[src/rtl/life_pkg.sv]
`default_nettype none
// ============================================================================
// Module      : life_pkg
// Description : Shared cell constants, FSM state encoding, B3/S23 rule and
//               popcount helper for the Game of Life engine.
// Revision    : 1.0 - initial release
// ============================================================================
package life_pkg;

    localparam logic ALIVE = 1'b1;
    localparam logic DEAD  = 1'b0;

    // FSM state encoding shared by the engine
    typedef logic [1:0] life_state_t;
    localparam life_state_t ST_IDLE    = 2'd0;
    localparam life_state_t ST_COMPUTE = 2'd1;
    localparam life_state_t ST_COMMIT  = 2'd2;

    // Widest board the popcount helper can size (32x32)
    localparam int POP_MAX_BITS = 1024;

    function automatic logic life_rule(input logic alive, input logic [3:0] n);
        if (alive == ALIVE)
            return (n == 4'd2 || n == 4'd3) ? ALIVE : DEAD;
        return (n == 4'd3) ? ALIVE : DEAD;
    endfunction

    function automatic int unsigned popcount(input logic [POP_MAX_BITS-1:0] v);
        int unsigned c;
        c = 0;
        for (int i = 0; i < POP_MAX_BITS; i++)
            if (v[i]) c++;
        return c;
    endfunction

endpackage
`default_nettype wire

[src/rtl/life_if.sv]
`default_nettype none
// ============================================================================
// Module      : life_if
// Description : Control, read-port and status bundle of the Life engine.
// Revision    : 1.0 - initial release
// ============================================================================
interface life_if #(
    parameter int COLS_LOG2 = 3,
    parameter int ROWS_LOG2 = 3
);
    logic                           step_i;
    logic                           run_i;
    logic                           frame_tick_i;
    logic                           load_i;
    logic [COLS_LOG2+ROWS_LOG2-1:0] rd_addr_i;
    logic                           rd_cell_o;
    logic                           busy_o;
    logic [15:0]                    gen_o;
    logic [COLS_LOG2+ROWS_LOG2:0]   alive_cnt_o;

    modport master (
        output step_i, run_i, frame_tick_i, load_i, rd_addr_i,
        input  rd_cell_o, busy_o, gen_o, alive_cnt_o
    );

    modport slave (
        input  step_i, run_i, frame_tick_i, load_i, rd_addr_i,
        output rd_cell_o, busy_o, gen_o, alive_cnt_o
    );
endinterface
`default_nettype wire

[src/rtl/life_nbr_count.sv]
`default_nettype none
// ============================================================================
// Module      : life_nbr_count
// Description : Combinational live-neighbour count for one cell, with either
//               toroidal wrap or dead-outside edges.
// Revision    : 1.0 - initial release
// ============================================================================
module life_nbr_count import life_pkg::*; #(
    parameter int COLS_LOG2 = 3,
    parameter int ROWS_LOG2 = 3
) (
    input  wire logic [(2**(COLS_LOG2+ROWS_LOG2))-1:0] cur,
    input  wire logic [COLS_LOG2+ROWS_LOG2-1:0]        idx,
    input  wire logic                                  wrap,
    output logic      [3:0]                            n
);
    localparam int AW   = COLS_LOG2 + ROWS_LOG2;
    localparam int COLS = 2**COLS_LOG2;
    localparam int ROWS = 2**ROWS_LOG2;

    logic [ROWS_LOG2-1:0] w_row;
    logic [COLS_LOG2-1:0] w_col;
    int                   w_r;
    int                   w_c;
    logic                 w_ok;

    assign w_row = idx[AW-1:COLS_LOG2];
    assign w_col = idx[COLS_LOG2-1:0];

    always_comb begin
        n    = 4'd0;
        w_r  = 0;
        w_c  = 0;
        w_ok = 1'b0;
        for (int dr = -1; dr <= 1; dr++) begin
            for (int dc = -1; dc <= 1; dc++) begin
                if (!(dr == 0 && dc == 0)) begin
                    w_r  = int'(w_row) + dr;
                    w_c  = int'(w_col) + dc;
                    w_ok = 1'b1;
                    if (wrap) begin
                        w_r = (w_r + ROWS) % ROWS;
                        w_c = (w_c + COLS) % COLS;
                    end else if (w_r < 0 || w_r >= ROWS || w_c < 0 || w_c >= COLS) begin
                        w_ok = 1'b0;
                    end
                    if (w_ok && cur[AW'(w_r * COLS + w_c)] == ALIVE)
                        n = n + 4'd1;
                end
            end
        end
    end
endmodule
`default_nettype wire

[src/rtl/life_engine.sv]
`default_nettype none
// ============================================================================
// Module      : life_engine
// Description : Double-buffered Game of Life engine with a tear-free read
//               port. Define LIFE_WRAP_EN for a toroidal board.
// Revision    : 1.0 - initial release
// ============================================================================
module life_engine import life_pkg::*; #(
    parameter int COLS_LOG2 = 3,
    parameter int ROWS_LOG2 = 3,
    parameter logic [(2**(COLS_LOG2+ROWS_LOG2))-1:0] INIT_PATTERN = '0
) (
    input  wire logic clk,
    input  wire logic rst_n,
    life_if.slave     bus
);
    localparam int AW   = COLS_LOG2 + ROWS_LOG2;
    localparam int SIZE = 2**AW;
    localparam int CW   = AW + 1;
    localparam logic [CW-1:0] INIT_POP = CW'(popcount(POP_MAX_BITS'(INIT_PATTERN)));

`ifdef LIFE_WRAP_EN
    localparam logic WRAP = 1'b1;
`else
    localparam logic WRAP = 1'b0;
`endif

    life_state_t     r_state;
    logic [SIZE-1:0] r_cur;
    logic [SIZE-1:0] r_nxt;
    logic [AW-1:0]   r_idx;
    logic [CW-1:0]   r_acc;
    logic [CW-1:0]   r_alive;
    logic [15:0]     r_gen;
    logic            r_rd_cell;

    logic            w_trigger;
    logic [3:0]      w_n;
    logic            w_new;

    life_nbr_count #(
        .COLS_LOG2 (COLS_LOG2),
        .ROWS_LOG2 (ROWS_LOG2)
    ) u_nbr (
        .cur  (r_cur),
        .idx  (r_idx),
        .wrap (WRAP),
        .n    (w_n)
    );

    assign w_trigger = bus.step_i | (bus.run_i & bus.frame_tick_i);
    assign w_new     = life_rule(r_cur[r_idx], w_n);

    // Reset and load share one path so a mid-generation reload discards work
    always_ff @(posedge clk) begin
        if (!rst_n || bus.load_i) begin
            r_state <= ST_IDLE;
            r_cur   <= INIT_PATTERN;
            r_idx   <= '0;
            r_acc   <= '0;
            r_alive <= INIT_POP;
            r_gen   <= 16'd0;
        end else begin
            case (r_state)
                ST_IDLE: begin
                    if (w_trigger) begin
                        r_state <= ST_COMPUTE;
                        r_idx   <= '0;
                        r_acc   <= '0;
                    end
                end
                ST_COMPUTE: begin
                    r_acc <= r_acc + CW'(w_new);
                    r_idx <= r_idx + AW'(1);
                    if (r_idx == AW'(SIZE - 1))
                        r_state <= ST_COMMIT;
                end
                ST_COMMIT: begin
                    r_cur   <= r_nxt;
                    r_alive <= r_acc;
                    r_gen   <= r_gen + 16'd1;
                    r_state <= ST_IDLE;
                end
                default: r_state <= ST_IDLE;
            endcase
        end
    end

    always_ff @(posedge clk) begin
        if (!rst_n)
            r_nxt <= '0;
        else if (r_state == ST_COMPUTE)
            r_nxt[r_idx] <= w_new;
    end

    // Reads only ever see r_cur, which changes as a whole in COMMIT
    always_ff @(posedge clk) begin
        if (!rst_n)
            r_rd_cell <= 1'b0;
        else
            r_rd_cell <= r_cur[bus.rd_addr_i];
    end

    assign bus.rd_cell_o   = r_rd_cell;
    assign bus.busy_o      = (r_state != ST_IDLE);
    assign bus.gen_o       = r_gen;
    assign bus.alive_cnt_o = r_alive;
endmodule
`default_nettype wire

[src/flat_wrapper.sv]
// flat-port wrapper written by rule: the top's interface ports become plain ports
module life_engine_flat import life_pkg::*;
#(
    parameter int COLS_LOG2 = 3,
    parameter int ROWS_LOG2 = 3,
    parameter logic [(2**(COLS_LOG2+ROWS_LOG2))-1:0] INIT_PATTERN = '0
)
  (clk, rst_n, bus_step_i, bus_run_i, bus_frame_tick_i, bus_load_i, bus_rd_addr_i, bus_rd_cell_o, bus_busy_o, bus_gen_o, bus_alive_cnt_o);
  life_if #(.COLS_LOG2(COLS_LOG2), .ROWS_LOG2(ROWS_LOG2)) bus_i ();
  input  wire logic clk;
  input  wire logic rst_n;
  input wire logic [$bits(bus_i.step_i)-1:0] bus_step_i;
  input wire logic [$bits(bus_i.run_i)-1:0] bus_run_i;
  input wire logic [$bits(bus_i.frame_tick_i)-1:0] bus_frame_tick_i;
  input wire logic [$bits(bus_i.load_i)-1:0] bus_load_i;
  input wire logic [$bits(bus_i.rd_addr_i)-1:0] bus_rd_addr_i;
  output wire logic [$bits(bus_i.rd_cell_o)-1:0] bus_rd_cell_o;
  output wire logic [$bits(bus_i.busy_o)-1:0] bus_busy_o;
  output wire logic [$bits(bus_i.gen_o)-1:0] bus_gen_o;
  output wire logic [$bits(bus_i.alive_cnt_o)-1:0] bus_alive_cnt_o;
  assign bus_i.step_i = bus_step_i;
  assign bus_i.run_i = bus_run_i;
  assign bus_i.frame_tick_i = bus_frame_tick_i;
  assign bus_i.load_i = bus_load_i;
  assign bus_i.rd_addr_i = bus_rd_addr_i;
  assign bus_rd_cell_o = bus_i.rd_cell_o;
  assign bus_busy_o = bus_i.busy_o;
  assign bus_gen_o = bus_i.gen_o;
  assign bus_alive_cnt_o = bus_i.alive_cnt_o;
  life_engine #(.COLS_LOG2(COLS_LOG2), .ROWS_LOG2(ROWS_LOG2), .INIT_PATTERN(INIT_PATTERN)) u_core (.clk(clk), .rst_n(rst_n), .bus(bus_i));
endmodule
[config.mk]
export PLATFORM = asap7
export DESIGN_NAME = life_engine_flat
export DESIGN_NICKNAME = d
export VERILOG_FILES = /design/src/rtl/life_pkg.sv /design/src/rtl/life_if.sv /design/src/rtl/life_nbr_count.sv /design/src/rtl/life_engine.sv /design/src/flat_wrapper.sv
export SDC_FILE = /design/constraint.sdc
export NUM_CORES = 1
export LEC_CHECK = 0
export BUFFER_PORTS_ARGS = -buffer_cell BUFx2_ASAP7_75t_R
export CELL_PAD_IN_SITES_DETAIL_PLACEMENT = 0
export CELL_PAD_IN_SITES_GLOBAL_PLACEMENT = 2
export CORE_ASPECT_RATIO = 1.1
export CORE_MARGIN = 1
export CORE_UTILIZATION = 44
export CORNER = WC
export DETAILED_ROUTE_END_ITERATION = 10
export PLACE_DENSITY_LB_ADDON = 0.1
export SLEW_MARGIN = 15
export SYNTH_ARGS = -nofsm -noshare
export SYNTH_HDL_FRONTEND = slang
export SYNTH_SLANG_ARGS = --single-unit
export TNS_END_PERCENT = 10
[constraint.sdc]
# times in ps, capacitances in fF
create_clock -name clk -period 3090 [get_ports clk]
set_clock_uncertainty 5 [all_clocks]
set_input_delay 618 -clock clk [delete_from_list [all_inputs] [get_ports clk]]
set_output_delay 618 -clock clk [all_outputs]
set_load 1 [all_outputs]
# == Word-level counts from Yosys, hierarchy flattened ==
# Cells that the tools add are included.
# op_classes
magnitude_cmp,23
mux,59
n_reduce_logical,36
eq_ne,7
bitwise_logic,2
addsub,22
# op_table
cell,count
$bwmux W64,1
$lt A6 B8 Y1 const B,8
$bmux W1 S6,10
$mux W1,33
$add A4 B1 Y4 const B,7
$mux W4,7
$logic_or A1 B1 Y1,21
$add A6 B4 Y6,3
$add A6 B5 Y6,3
$add A16 B1 Y16 const B,1
$lt A6 B7 Y1 const B,2
$pmux W7 S2,1
$add A6 B6 Y6,2
$pmux W6 S2,1
$add A4 B1 Y5 const B,2
$ge A5 B5 Y1 const B,2
$lt A5 B1 Y1 const B,2
$logic_and A1 B1 Y1,9
$add A3 B1 Y4 const B,2
$eq A4 B2 Y1 const B,2
$ge A3 B4 Y1 const B,2
$ge A4 B4 Y1 const B,2
$lt A4 B1 Y1 const B,2
$add A7 B1 Y7,1
other kinds (18),23
# totals
in_bits,12
reg_bits,167

# == Depth between registers and ports, before layout ==
# Gate-level depths: netlist of run 1.
# depth
ltp_word,29
ltp_mapped,24
ltp_nobuf,19

# == Cells and area by module ==
# A second synthesis of run 1 with hierarchy kept.
# hier_totals
hier_cells,1642
hier_area_um2,183.110
# by_module_without_submodules
mod,cells_per_inst,seq_area_each_um2,area_per_inst_um2,instances
life_engine,1170,48.697,135.098,1
life_nbr_count,472,0.000,48.012,1

# == Worst setup path before layout of run 1 ==
# Ideal clock, no wire load.
# synth_timing
kind,flip-flop to flip-flop
startpoint,reg u_core.r_idx[1]
endpoint,reg u_core.r_acc[1]
n_path_buf,5
arrival_ps,1143.5
required_time_ps,3076.8
slack_ps,1933.3
stages_incl_launch_ff,23
synth_period_minus_slack_ps,1156.7
setup_time_ps,8.2
cell_sequence,DFFHQNx1 BUFx12f BUFx6f BUFx3 OA211x2 OR3x1 AND2x2 OR3x1 AO32x1 NAND2x1 NOR2x1 AO21x1 XNOR2x2 FAx1 OR3x1 AND2x2 OA211x2 OR5x1 AO22x2 BUFx6f AO21x1 OA211x2 BUFx3
# synth_via
elab_chain_len,28
# synth_lines
item,line_no,rtl
"start, declared",life_engine.sv:31,logic [AW-1:0] r_idx;
"start signal, assigned",life_engine.sv:74,r_idx <= r_idx + AW'(1);
$add A4 B1 Y5,life_nbr_count.sv:39,w_c = int'(w_col) + dc;
$add A6 B5 Y6 or $lt A5 B1 Y1 (tied branches),"life_nbr_count.sv:47, life_nbr_count.sv:44",
$bmux W1 S6 or $logic_or A1 B1 Y1 (tied branches),"life_nbr_count.sv:47, life_nbr_count.sv:44",
$mux W1 (not written as such) or $logic_or A1 B1 Y1 (tied branches),"life_nbr_count.sv:47, life_nbr_count.sv:44",
"$mux W1, on equally long branches","life_nbr_count.sv:47, life_nbr_count.sv:44",
$logic_and A1 B1 Y1,life_nbr_count.sv:47,if (w_ok && cur[AW'(w_r * COLS + w_c)] == ALIVE)
$mux W1,life_nbr_count.sv:47,
$add A4 B1 Y4,life_nbr_count.sv:48,n = n + 4'd1;
(+12 left out),--,
$mux W4,life_nbr_count.sv:47,
"$eq A4 B2 Y1, on equally long branches","life_pkg.sv:24, life_pkg.sv:25",
$logic_or A1 B1 Y1,life_pkg.sv:24,return (n == 4'd2 || n == 4'd3) ? ALIVE : DEAD;
$mux W1,life_pkg.sv:24,
$mux W1,life_pkg.sv:23,if (alive == ALIVE)
$mux W1 *,life_pkg.sv:25,return (n == 4'd3) ? ALIVE : DEAD;
$add A7 B1 Y7 *,life_engine.sv:73,r_acc <= r_acc + CW'(w_new);
$pmux W7 S2 *,life_engine.sv:64,case (r_state)
"end signal, assigned",life_engine.sv:73,
"end, declared",life_engine.sv:32,logic [CW-1:0] r_acc;
# Mark *: on every way between the ends. The rest lies on a longest branch, timed or not. The select of a mux whose other input is x is not followed.
# A chain may end at the register's enable or synchronous reset.

# == Worst setup path in the final report of run 1 ==
# layout_timing
startpoint,reg u_core.r_idx[0]
endpoint,reg u_core.r_acc[5]
# Same word-level chain as after synthesis.

==> key figures, run 1 <==
Clock network
  • Hold_buf cts: 0
  • # Post-CTS Setup Buffers: 0
  • Root Driver: BUFx4
  • CTS tree: built
  • CTS Sinks: 167
  • H-tree levels: 4
  • CTS max path bufs: 2
  • Post-CTS sizing: 0
  • CTS Buf Count: 17
  • Worst-Skew Late Latency: 132 ps
  • CTS clock-pin slew for the worst setup and hold paths: 28 ps

Logic synthesis
  • Adder-Cell Fraction of Synth Area: 0.118%
  • Synthesis-stage register bit count: 167
  • Cell with the most instances after synthesis: NAND2x1
  • Ranking of synthesized cells by area: DFFHQNx1, OA211x2, NAND2x1, BUFx2, OR3x1
  • Top post-synthesis cells by count: NAND2x1, OA211x2, BUFx2
  • Top FF cell, synth: DFFHQNx1
  • Post-synth top area share: 28.1%
  • XOR/XNOR share of the synthesized area: 1.39%
  • Warnings from Yosys: 1
  • Compound-Gate Fraction of Synth Area: 27.3%
  • Register area share after synthesis: 28.1%
  • Post-synth top area cell: DFFHQNx1
  • Syn Std Cell Area: 174 um2
  • Largest family of logic cells by synthesized area: simple AND/OR/NAND/NOR gates
  • Avg Cell Area, Syn: 0.115 um2
  • Synthesized Nets: 1,525
  • Async S/R FF share, synth: 0%
  • Synth cell types: 43
  • Simple-gate portion of the synthesized area: 29.7%
  • Gate Count Post-Synth: 1,512

STA
  • Period utilization: 51.0%
  • Slew margin rel.: 22.3%
  • RSZ-0062 raised after global routing: false
  • Fin. max-slew vios: 0
  • Finish-stage setup viols: 0
  • Tmin final: 1577 ps
  • Final Hold Viols: 0
  • Fmax: 634 MHz
  • Total Neg Setup Slack: 0 ps
  • Worst slew pin tran: 249 ps

Power and ir drop
  • Leakage Power: 2410 nW
  • Max VDD drop: 0.305 mV
  • Power per cell area: 626 nW/um2

Drt
  • Number of vias per cell: 8.60
  • DRC: 0
  • Iter 0 DRT Violations: 329
  • WL M2: 2.02 mm
  • Iteration count of the initial detailed-routing pass: 6
  • Via count: 13,100
  • Detail Route Antenna Nets: 0
  • M3 WL: 2.24 mm
  • Drt total wl: 4.70 mm
  • WL/cell: 3.10 um
  • M4 WL: 354 um

Critical path
  • RR Endpoint: u_core.r_acc[5]
  • Critical Path Start Type: flop
  • Reg2reg setup slack: 1513 ps
  • Critical-path maximum fanout: 43
  • FF-to-FF path depth: 19
  • Critical path class: reg -> reg
  • Data arrival, critical path: 1696 ps
  • R2r startpoint: u_core.r_idx[0]
  • Crit. End Element: flop
  • WP data required: 3209 ps

Final layout
  • P&R area growth vs syn: -1.65%
  • FF+latch area: 48.8 um2
  • Multi-input logic area: 102 um2
  • NumNets Final: 1,366
  • Final Core Density: 44.0%
  • Share of cells above drive strength 1: 33.1%
  • N_diodes: 0
  • Filler Cells Inserted: 2,019

Die
  • Core outline area: 388 um2
  • Die Y: 22.8 um
  • Row cnt: 76
  • I/O pins: 37
  • Starting Density: 44.8%
  • Die Wd: 20.9 um
  • Die ar.: 478 um2

Hold path
  • Min-delay src: u_core.r_acc[4]
  • Hold Path Depth: 1
  • Hold crit path type: reg -> reg
  • Hold Path End: u_core.r_acc[4]

GRT
  • GR Util M4: 2.51%
  • GRT M2 Usage: 29.3%
  • Gr usage total: 11.7%
  • Largest net degree at the start of global routing: 72
  • Grt ovf: 0
  • Routing usage on M3: 22.5%
  • First-pass GRT wire length: 6.79 mm
  • Vias in the first global route: 11,000
  • Gr busiest metal: M2

Placement
  • Placer Congestion: 0.628
  • PortBufs: 36
  • Hpwl dp: 3.34 mm

Run status
  • Status: completed

Flow run
  • Max Cap Viol: 0
[cell families after synthesis]
group | Yosys count
xor gates and xnor gates | 15
buffers and inverters | 353
DFF | 167
AOI/OAI and AO/OA | 400
adders and majority gates | 1
and+or+nand+nor | 576
[power breakdown]
| part | total, W | switching (W) | internal [W] | leakage [nW] |
|---|---|---|---|---|
| sequential | 0.0000510 | 0.000000139 | 0.0000504 | 421 |
| combinational | 0.00000786 | 0.00000368 | 0.00000231 | 1870 |
| clock | 0.0000480 | 0.0000221 | 0.0000258 | 113 |
[worst max-delay path, stage by stage, from the launching register on]
cell and delay (ps):
DFFHQNx2 150, BUFx2 140, NOR2x1 62, NAND2x1 84
OA222x2 78, AND5x1 68, OA211x2 45, AO221x1 68
AND2x2 49, AO21x1 30, XNOR2x2 58, FAx1 155
OR3x1 80, AND2x2 37, OA211x2 58, OR5x1 71
AO22x2 91, BUFx3 108, AND5x1 64, OR3x1 43
[sequential cells by signal (all words and copies together) (netlist names)]
signal,cells
u_core.r_state,2
u_core.bus.gen_o,16
u_core.r_cur,64
u_core.bus.rd_cell_o,1
u_core.bus.alive_cnt_o,7
u_core.r_nxt,64
u_core.r_idx,6
u_core.r_acc,7
[metal layers]
layer | vias up | part of all wire, %
M3 | 726 | 48
M1 | 4876 | -
M5 | 0 | 1.9
M2 | 7392 | 43
M6 | 0 | 0
M4 | 64 | 7.5
M7 | - | 0
[per-stage QoR]
step / setup WS [ps] / std cells / power (W) / hold WS (ps) / cell area (um2)
after floorplan: 1933 / 1512 / 0.0000601 / 78.3 / 174
final: 1513 / 1518 / 0.000107 / 87.1 / 171
after detailed placement: 1530 / 1486 / 0.0000606 / 88.7 / 164
after global routing: 1462 / 1518 / 0.000109 / 92.1 / 171
after global placement: 1537 / 1486 / 0.0000607 / 89.7 / 164
after CTS: 1522 / 1518 / 0.000107 / 89.2 / 171
[cell usage in the layout, fill, tap and decap left out, types with 21 or more instances in the layout]
master and count:
AND2x2 33, AND3x1 74, AO21x1 45, BUFx2 52
DFFHQNx1 162, INVx1 114, NAND2x1 249, NOR2x1 21
OA211x2 219, OA21x2 42, OAI21x1 28, OR2x2 22
OR3x1 135
[worst max path at each step]
| stage | startpoint | end | slack (ps) | cells past startpoint |
|---|---|---|---|---|
| final | u_core.r_idx[0] | u_core.r_acc[5] | 1513 | 19 |
| after global routing | u_core.r_idx[0] | u_core.r_acc[5] | 1462 | 19 |
| after CTS | u_core.r_idx[0] | u_core.r_acc[5] | 1522 | 19 |
| after detailed placement | u_core.r_idx[0] | u_core.r_acc[5] | 1530 | 19 |
| after global placement | u_core.r_idx[0] | u_core.r_acc[5] | 1537 | 19 |
| after floorplan | u_core.r_idx[1] | u_core.r_acc[1] | 1933 | 22 |
[final cells by class]
class / instances / area share [%]
sequential: 167 / 28.6
clock buffer: 21 / 2.62
timing repair buffer: 58 / 2.56
clock inverter: 11 / 1.15
multi-input combinational: 992 / 59.5
inverter: 117 / 3.02
tap: 152 / 2.60
Note: power is estimated with default switching activity, not from simulation.
==> run 2, diff against run 1 <==
--- a/config.mk
+++ b/config.mk
@@ -10,7 +10,7 @@
 export CELL_PAD_IN_SITES_GLOBAL_PLACEMENT = 2
 export CORE_ASPECT_RATIO = 1.1
 export CORE_MARGIN = 1
-export CORE_UTILIZATION = 44
+export CORE_UTILIZATION = 37
 export CORNER = WC
 export DETAILED_ROUTE_END_ITERATION = 10
 export PLACE_DENSITY_LB_ADDON = 0.1
==> constraint.sdc (replaced) <==
# times in ps, capacitances in fF
create_clock -name clk -period 1290 [get_ports clk]
set_clock_uncertainty 5 [all_clocks]
set_input_delay 258 -clock clk [delete_from_list [all_inputs] [get_ports clk]]
set_output_delay 258 -clock clk [all_outputs]
set_load 1 [all_outputs]
==> key figures, run 2 (synthesized netlist as in run 1, its figures left out) <==
Final layout
  • FF+latch area: 48.8 um2
  • Number of cells in the finished layout apart from fillers: 1,558
  • Multi-input logic area: 102 um2
  • Filler Cells Inserted: 2,330
  • NumNets Final: 1,392
  • Most frequent cells in the layout: NAND2x1, OA211x2, DFFHQNx1
  • P&R area growth vs syn: 1.99%
  • N_diodes: 0
  • Most common cell after layout, fill and taps aside: NAND2x1
  • Share of cells above drive strength 1: 34.3%
  • Final Cell Area: 177 um2

Power and ir drop
  • Max VDD drop: 0.894 mV
  • Power per cell area: 1710 nW/um2
  • Leakage Power: 2570 nW

Critical path
  • Most common cell type on the critical path: OR3x1
  • R2r startpoint: u_core.r_idx[2]
  • RR Endpoint: u_core.r_nxt[24]
  • Critical-path maximum fanout: 30
  • Data arrival, critical path: 1358 ps
  • Worst path max stage delay: 142 ps
  • Critical path endpoint: u_core.r_nxt[24]
  • CP Cell Sequence: BUFx4f, NAND2x1, OR3x1, OA211x2, AND2x2, AO221x1, AND4x1, NAND2x1, NOR2x1, AO21x1, XNOR2x2, FAx1, OR3x1, AND2x2, OA211x2, OR5x1, AO22x2, BUFx3, OR3x1, AND3x1
  • Worst Setup SP: u_core.r_idx[2]
  • Critical Path Start Type: flop
  • WP data required: 1392 ps
  • Critical path class: reg -> reg
  • FF-to-FF path depth: 20
  • Slowest CP cell: DFFHQNx2
  • Crit. End Element: flop
  • Reg2reg setup slack: 34 ps

STA
  • Fmax: 796 MHz
  • Period utilization: 97.4%
  • Final Hold Viols: 0
  • Fin. max-slew vios: 0
  • Final worst slack: 33.9 ps
  • Tmin final: 1256 ps
  • Slew margin rel.: 28.4%
  • Total Neg Setup Slack: 0 ps
  • Finish-stage setup viols: 0
  • RSZ-0062 raised after global routing: false
  • Worst slew pin tran: 229 ps

Clock network
  • Worst-Skew Late Latency: 122 ps
  • Root Driver: BUFx8
  • CTS tree: built
  • CTS Buf Count: 17
  • CTS max path bufs: 2
  • CTS Sinks: 167
  • Hold_buf cts: 0
  • CTS clock-pin slew for the worst setup and hold paths: 22 ps
  • H-tree levels: 4

Drt
  • Drt total wl: 4.84 mm
  • Iter 0 DRT Violations: 304
  • DRC: 0
  • WL/cell: 3.11 um
  • Detail Route Antenna Nets: 0
  • Iteration count of the initial detailed-routing pass: 4
  • Via count: 13,100
  • Number of vias per cell: 8.42

GRT
  • Largest net degree at the start of global routing: 81
  • First-pass GRT wire length: 6.97 mm
  • Vias in the first global route: 11,100
  • Gr usage total: 10.3%
  • Grt ovf: 0

Die
  • Row cnt: 83
  • I/O pins: 37
  • Die Y: 24.7 um
  • Starting Density: 37.6%
  • Core outline area: 461 um2
  • Die ar.: 560 um2
  • Die Wd: 22.7 um

Flow run
  • Max Cap Viol: 0

Placement
  • Post-Place Cell Area: 167 um2
  • Setup Slack @ Placement: 46.8 ps
  • Post-Place Cells: 1,517
  • Hpwl dp: 3.48 mm
  • PortBufs: 36
  • Placer Congestion: 0.627

Hold path
  • Hold crit path type: reg -> reg
  • Min-delay src: u_core.r_acc[4]

Run status
  • Status: completed
-- run 2: cell count changes in the layout (fill, tap and decap cells not counted), moves of 2 or more --
cell	change
CKINVDCx5p33	-2
BUFx16f	+16
BUFx24	+3
BUFx6f	+8
BUFx10	-15
INVx5	-2
BUFx3	+2
BUFx2	+13
CKINVDCx6p67	+2
-- run 2: layer usage --
layer	track usage [%]	up-vias	routed length [um]
M7	0	-	0
M5	1.62	3	61
M1	-	4927	-
M6	0	0	0
M4	2.44	47	304
M2	25.8	7519	2150
M3	20.2	621	2330
-- run 2: timing repair --
| action | 4_1_cts | 5_1_grt |
|---|---|---|
| setup endpoints to repair | 0 | 18 |
| setup buffers | 0 | 7 |
| gates resized for setup | 0 | 2 |
-- run 2: worst max-delay path: cells and delay by family, from the launching register on --
family,cells,cell delay [ps]
compound gates,5,254
xor+xnor,1,45
fa+ha+maj,1,129
buf+inv,2,138
flops,1,142
simple gates,11,493
-- run 2: area by class of cell --
type                            instances  share of cell area (%)
Tap cell                              166                    2.73
Clock buffer                           24                    4.37
Sequential cell                       167                    27.6
Timing Repair Buffer                   84                    4.09
Inverter                              117                    2.92
Multi-Input combinational cell        992                    57.3
Clock inverter                          8                   0.988
-- run 2: where the power goes --
part | internal, W | switching, W | leakage, nW
Combinational | 0.00000592 | 0.00000918 | 1960
Sequential | 0.000121 | 0.000000227 | 421
Clock | 0.000106 | 0.0000581 | 186
Total | 0.000233 | 0.0000675 | 2570
-- run 2: how the worst min path moves through the flow --
stage / to / slack (ps) / depth (start not counted)
3_5_place_dp: u_core.r_acc[4] / 89 / 1
4_1_cts: u_core.r_acc[4] / 89 / 1
5_1_grt: u_core.r_acc[4] / 91 / 1
6_report: u_core.r_acc[4] / 87 / 1
3_3_place_gp: u_core.r_acc[4] / 88 / 1
2_1_floorplan: u_core.r_acc[4] / 78 / 1
-- run 2: metrics by stage --
step | util (%) | total power, W | hold WS [ps]
5_1_grt | 38.4 | 0.000311 | 90.9
6_report | 38.4 | 0.000303 | 87.3
3_5_place_dp | 36.1 | 0.000143 | 88.6
3_3_place_gp | 36.1 | 0.000143 | 88.2
4_1_cts | 38.2 | 0.000305 | 88.9
2_1_floorplan | - | 0.000140 | 78.3
==> run 3, diff against run 2 <==
--- a/config.mk
+++ b/config.mk
@@ -12,7 +12,9 @@
 export CORE_MARGIN = 1
 export CORE_UTILIZATION = 37
 export CORNER = WC
+export CTS_CLUSTER_DIAMETER = 8
 export DETAILED_ROUTE_END_ITERATION = 10
+export MAX_ROUTING_LAYER = M5
 export PLACE_DENSITY_LB_ADDON = 0.1
 export SLEW_MARGIN = 15
 export SYNTH_ARGS = -nofsm -noshare
==> key figures, run 3 (synthesized netlist as in run 1, its figures left out) <==
Clock network
  • Worst-Skew Late Latency: 125 ps
  • CTS Buf Count: 17
  • Root Driver: BUFx8
  • CTS max path bufs: 2
  • CTS tree: built
  • CTS Sinks: 167
  • H-tree levels: 4
  • Hold_buf cts: 0
  • Post-CTS sizing: 0
  • # Post-CTS Setup Buffers: 0
  • CTS clock-pin slew for the worst setup and hold paths: 22 ps

Die
  • Die Y: 24.7 um
  • Starting Density: 37.6%
  • Row cnt: 83
  • I/O pins: 37
  • Core outline area: 461 um2
  • Die Wd: 22.7 um
  • Die ar.: 560 um2

Drt
  • Iter 0 DRT Violations: 292
  • Via count: 12,900
  • Iteration count of the initial detailed-routing pass: 4
  • Number of vias per cell: 8.27
  • WL/cell: 3.09 um
  • DRC: 0
  • Detail Route Antenna Nets: 0
  • Drt total wl: 4.83 mm

STA
  • Total Neg Setup Slack: 0 ps
  • Hold Slack: 85.3 ps
  • Fin. max-slew vios: 0
  • Finish-stage setup viols: 0
  • Period utilization: 97.6%
  • Fmax: 794 MHz
  • Final Hold Viols: 0
  • Worst slew pin tran: 266 ps
  • Slew margin rel.: 16.7%
  • Tmin final: 1260 ps
  • RSZ-0062 raised after global routing: false

Critical path
  • Crit path max-delay family: simple AND/OR/NAND/NOR gates
  • Data arrival, critical path: 1363 ps
  • Critical Path Start Type: flop
  • WP buf/inv: 3
  • Worst path max stage delay: 131 ps
  • CP Cell Sequence: BUFx6f, BUFx2, NAND2x1, OR3x1, OA211x2, AND2x2, AO221x1, AND4x1, NAND2x1, NOR2x1, AO21x1, XNOR2x2, FAx1, OR3x1, AND2x2, OA211x2, OR5x1, AO22x2, BUFx3, AO21x1, OA211x2
  • WP data required: 1394 ps
  • Critical path class: reg -> reg
  • Most common cell type on the critical path: OA211x2
  • Crit. End Element: flop
  • Slowest CP cell: FAx1
  • Critical-path maximum fanout: 28

Placement
  • Hpwl dp: 3.52 mm
  • Placer Congestion: 0.665
  • PortBufs: 36

Final layout
  • Share of cells above drive strength 1: 34.5%
  • Final Core Density: 38.4%
  • NumNets Final: 1,396
  • N_diodes: 0
  • Most common cell after layout, fill and taps aside: NAND2x1
  • Most frequent cells in the layout: NAND2x1, OA211x2, DFFHQNx1
  • P&R area growth vs syn: 1.97%

GRT
  • Vias in the first global route: 11,100
  • GR Util M4: 2.47%
  • First-pass GRT wire length: 6.97 mm
  • Largest net degree at the start of global routing: 73
  • Routing usage on M3: 20.5%
  • Grt ovf: 0
  • Gr usage total: 13.5%
  • GRT M2 Usage: 25.7%
  • Gr busiest metal: M2

Power and ir drop
  • Max VDD drop: 0.840 mV
  • Leakage Power: 2560 nW
  • Power per cell area: 1680 nW/um2

Run status
  • Status: completed

Flow run
  • Max Cap Viol: 0

Hold path
  • Hold crit path type: reg -> reg
## run 3: cell count changes in the layout (fill, tap and decap cells not counted), sizes merged
cell / before / now
BUF: 108 / 111
CKINVDC: 4 / 5
## run 3: per-stage QoR
stage	instances	cell area, um2	power [W]	setup WS, ps
2_1_floorplan	1512	174	0.000140	133
3_3_place_gp	1527	167	0.000143	43.0
3_5_place_dp	1527	167	0.000143	38.4
4_1_cts	1559	177	0.000300	28.2
5_1_grt	1562	177	0.000305	9.50
6_report	1562	177	0.000298	30.4
## run 3: worst paths after layout
check,from,end,slack (ps),depth (start not counted)
hold / removal,u_core.r_acc[4],u_core.r_acc[4],85,1
setup / recovery,u_core.r_idx[0],u_core.r_acc[1],30,21
hold reg to reg,u_core.r_acc[4],u_core.r_acc[4],85,1
setup reg to reg,u_core.r_idx[0],u_core.r_acc[1],30,21
## run 3: report_power, final
group / internal [W] / switching (W)
sequential: 0.000121 / 0.000000173
clock: 0.000101 / 0.0000578
combinational: 0.00000567 / 0.00000917
total: 0.000228 / 0.0000672
## run 3: metal layers
layer,wire length (um),share of wire [%]
M4,266,5.5
M6,0,0
M2,2160,45
M5,52,1.1
M3,2350,49
M7,0,0
## run 3: final cells by class
type	count	area, um2
clock buffers	23	7.33
repair buffers	88	7.30
inverters	117	5.16
flip-flops and latches	167	48.8
clock inverters	9	2.04
fillers	2329	284
multi-input cells	992	102
well taps	166	4.84
## run 3: worst reg2reg max path: cells and delay by family (launching register included)
kind / cells / stage delay (ps)
and+or+nand+nor: 9 / 427
AOI/OAI and AO/OA: 7 / 347
buffers and inverters: 3 / 180
adders and majority gates: 1 / 131
DFF: 1 / 100
xor gates and xnor gates: 1 / 58
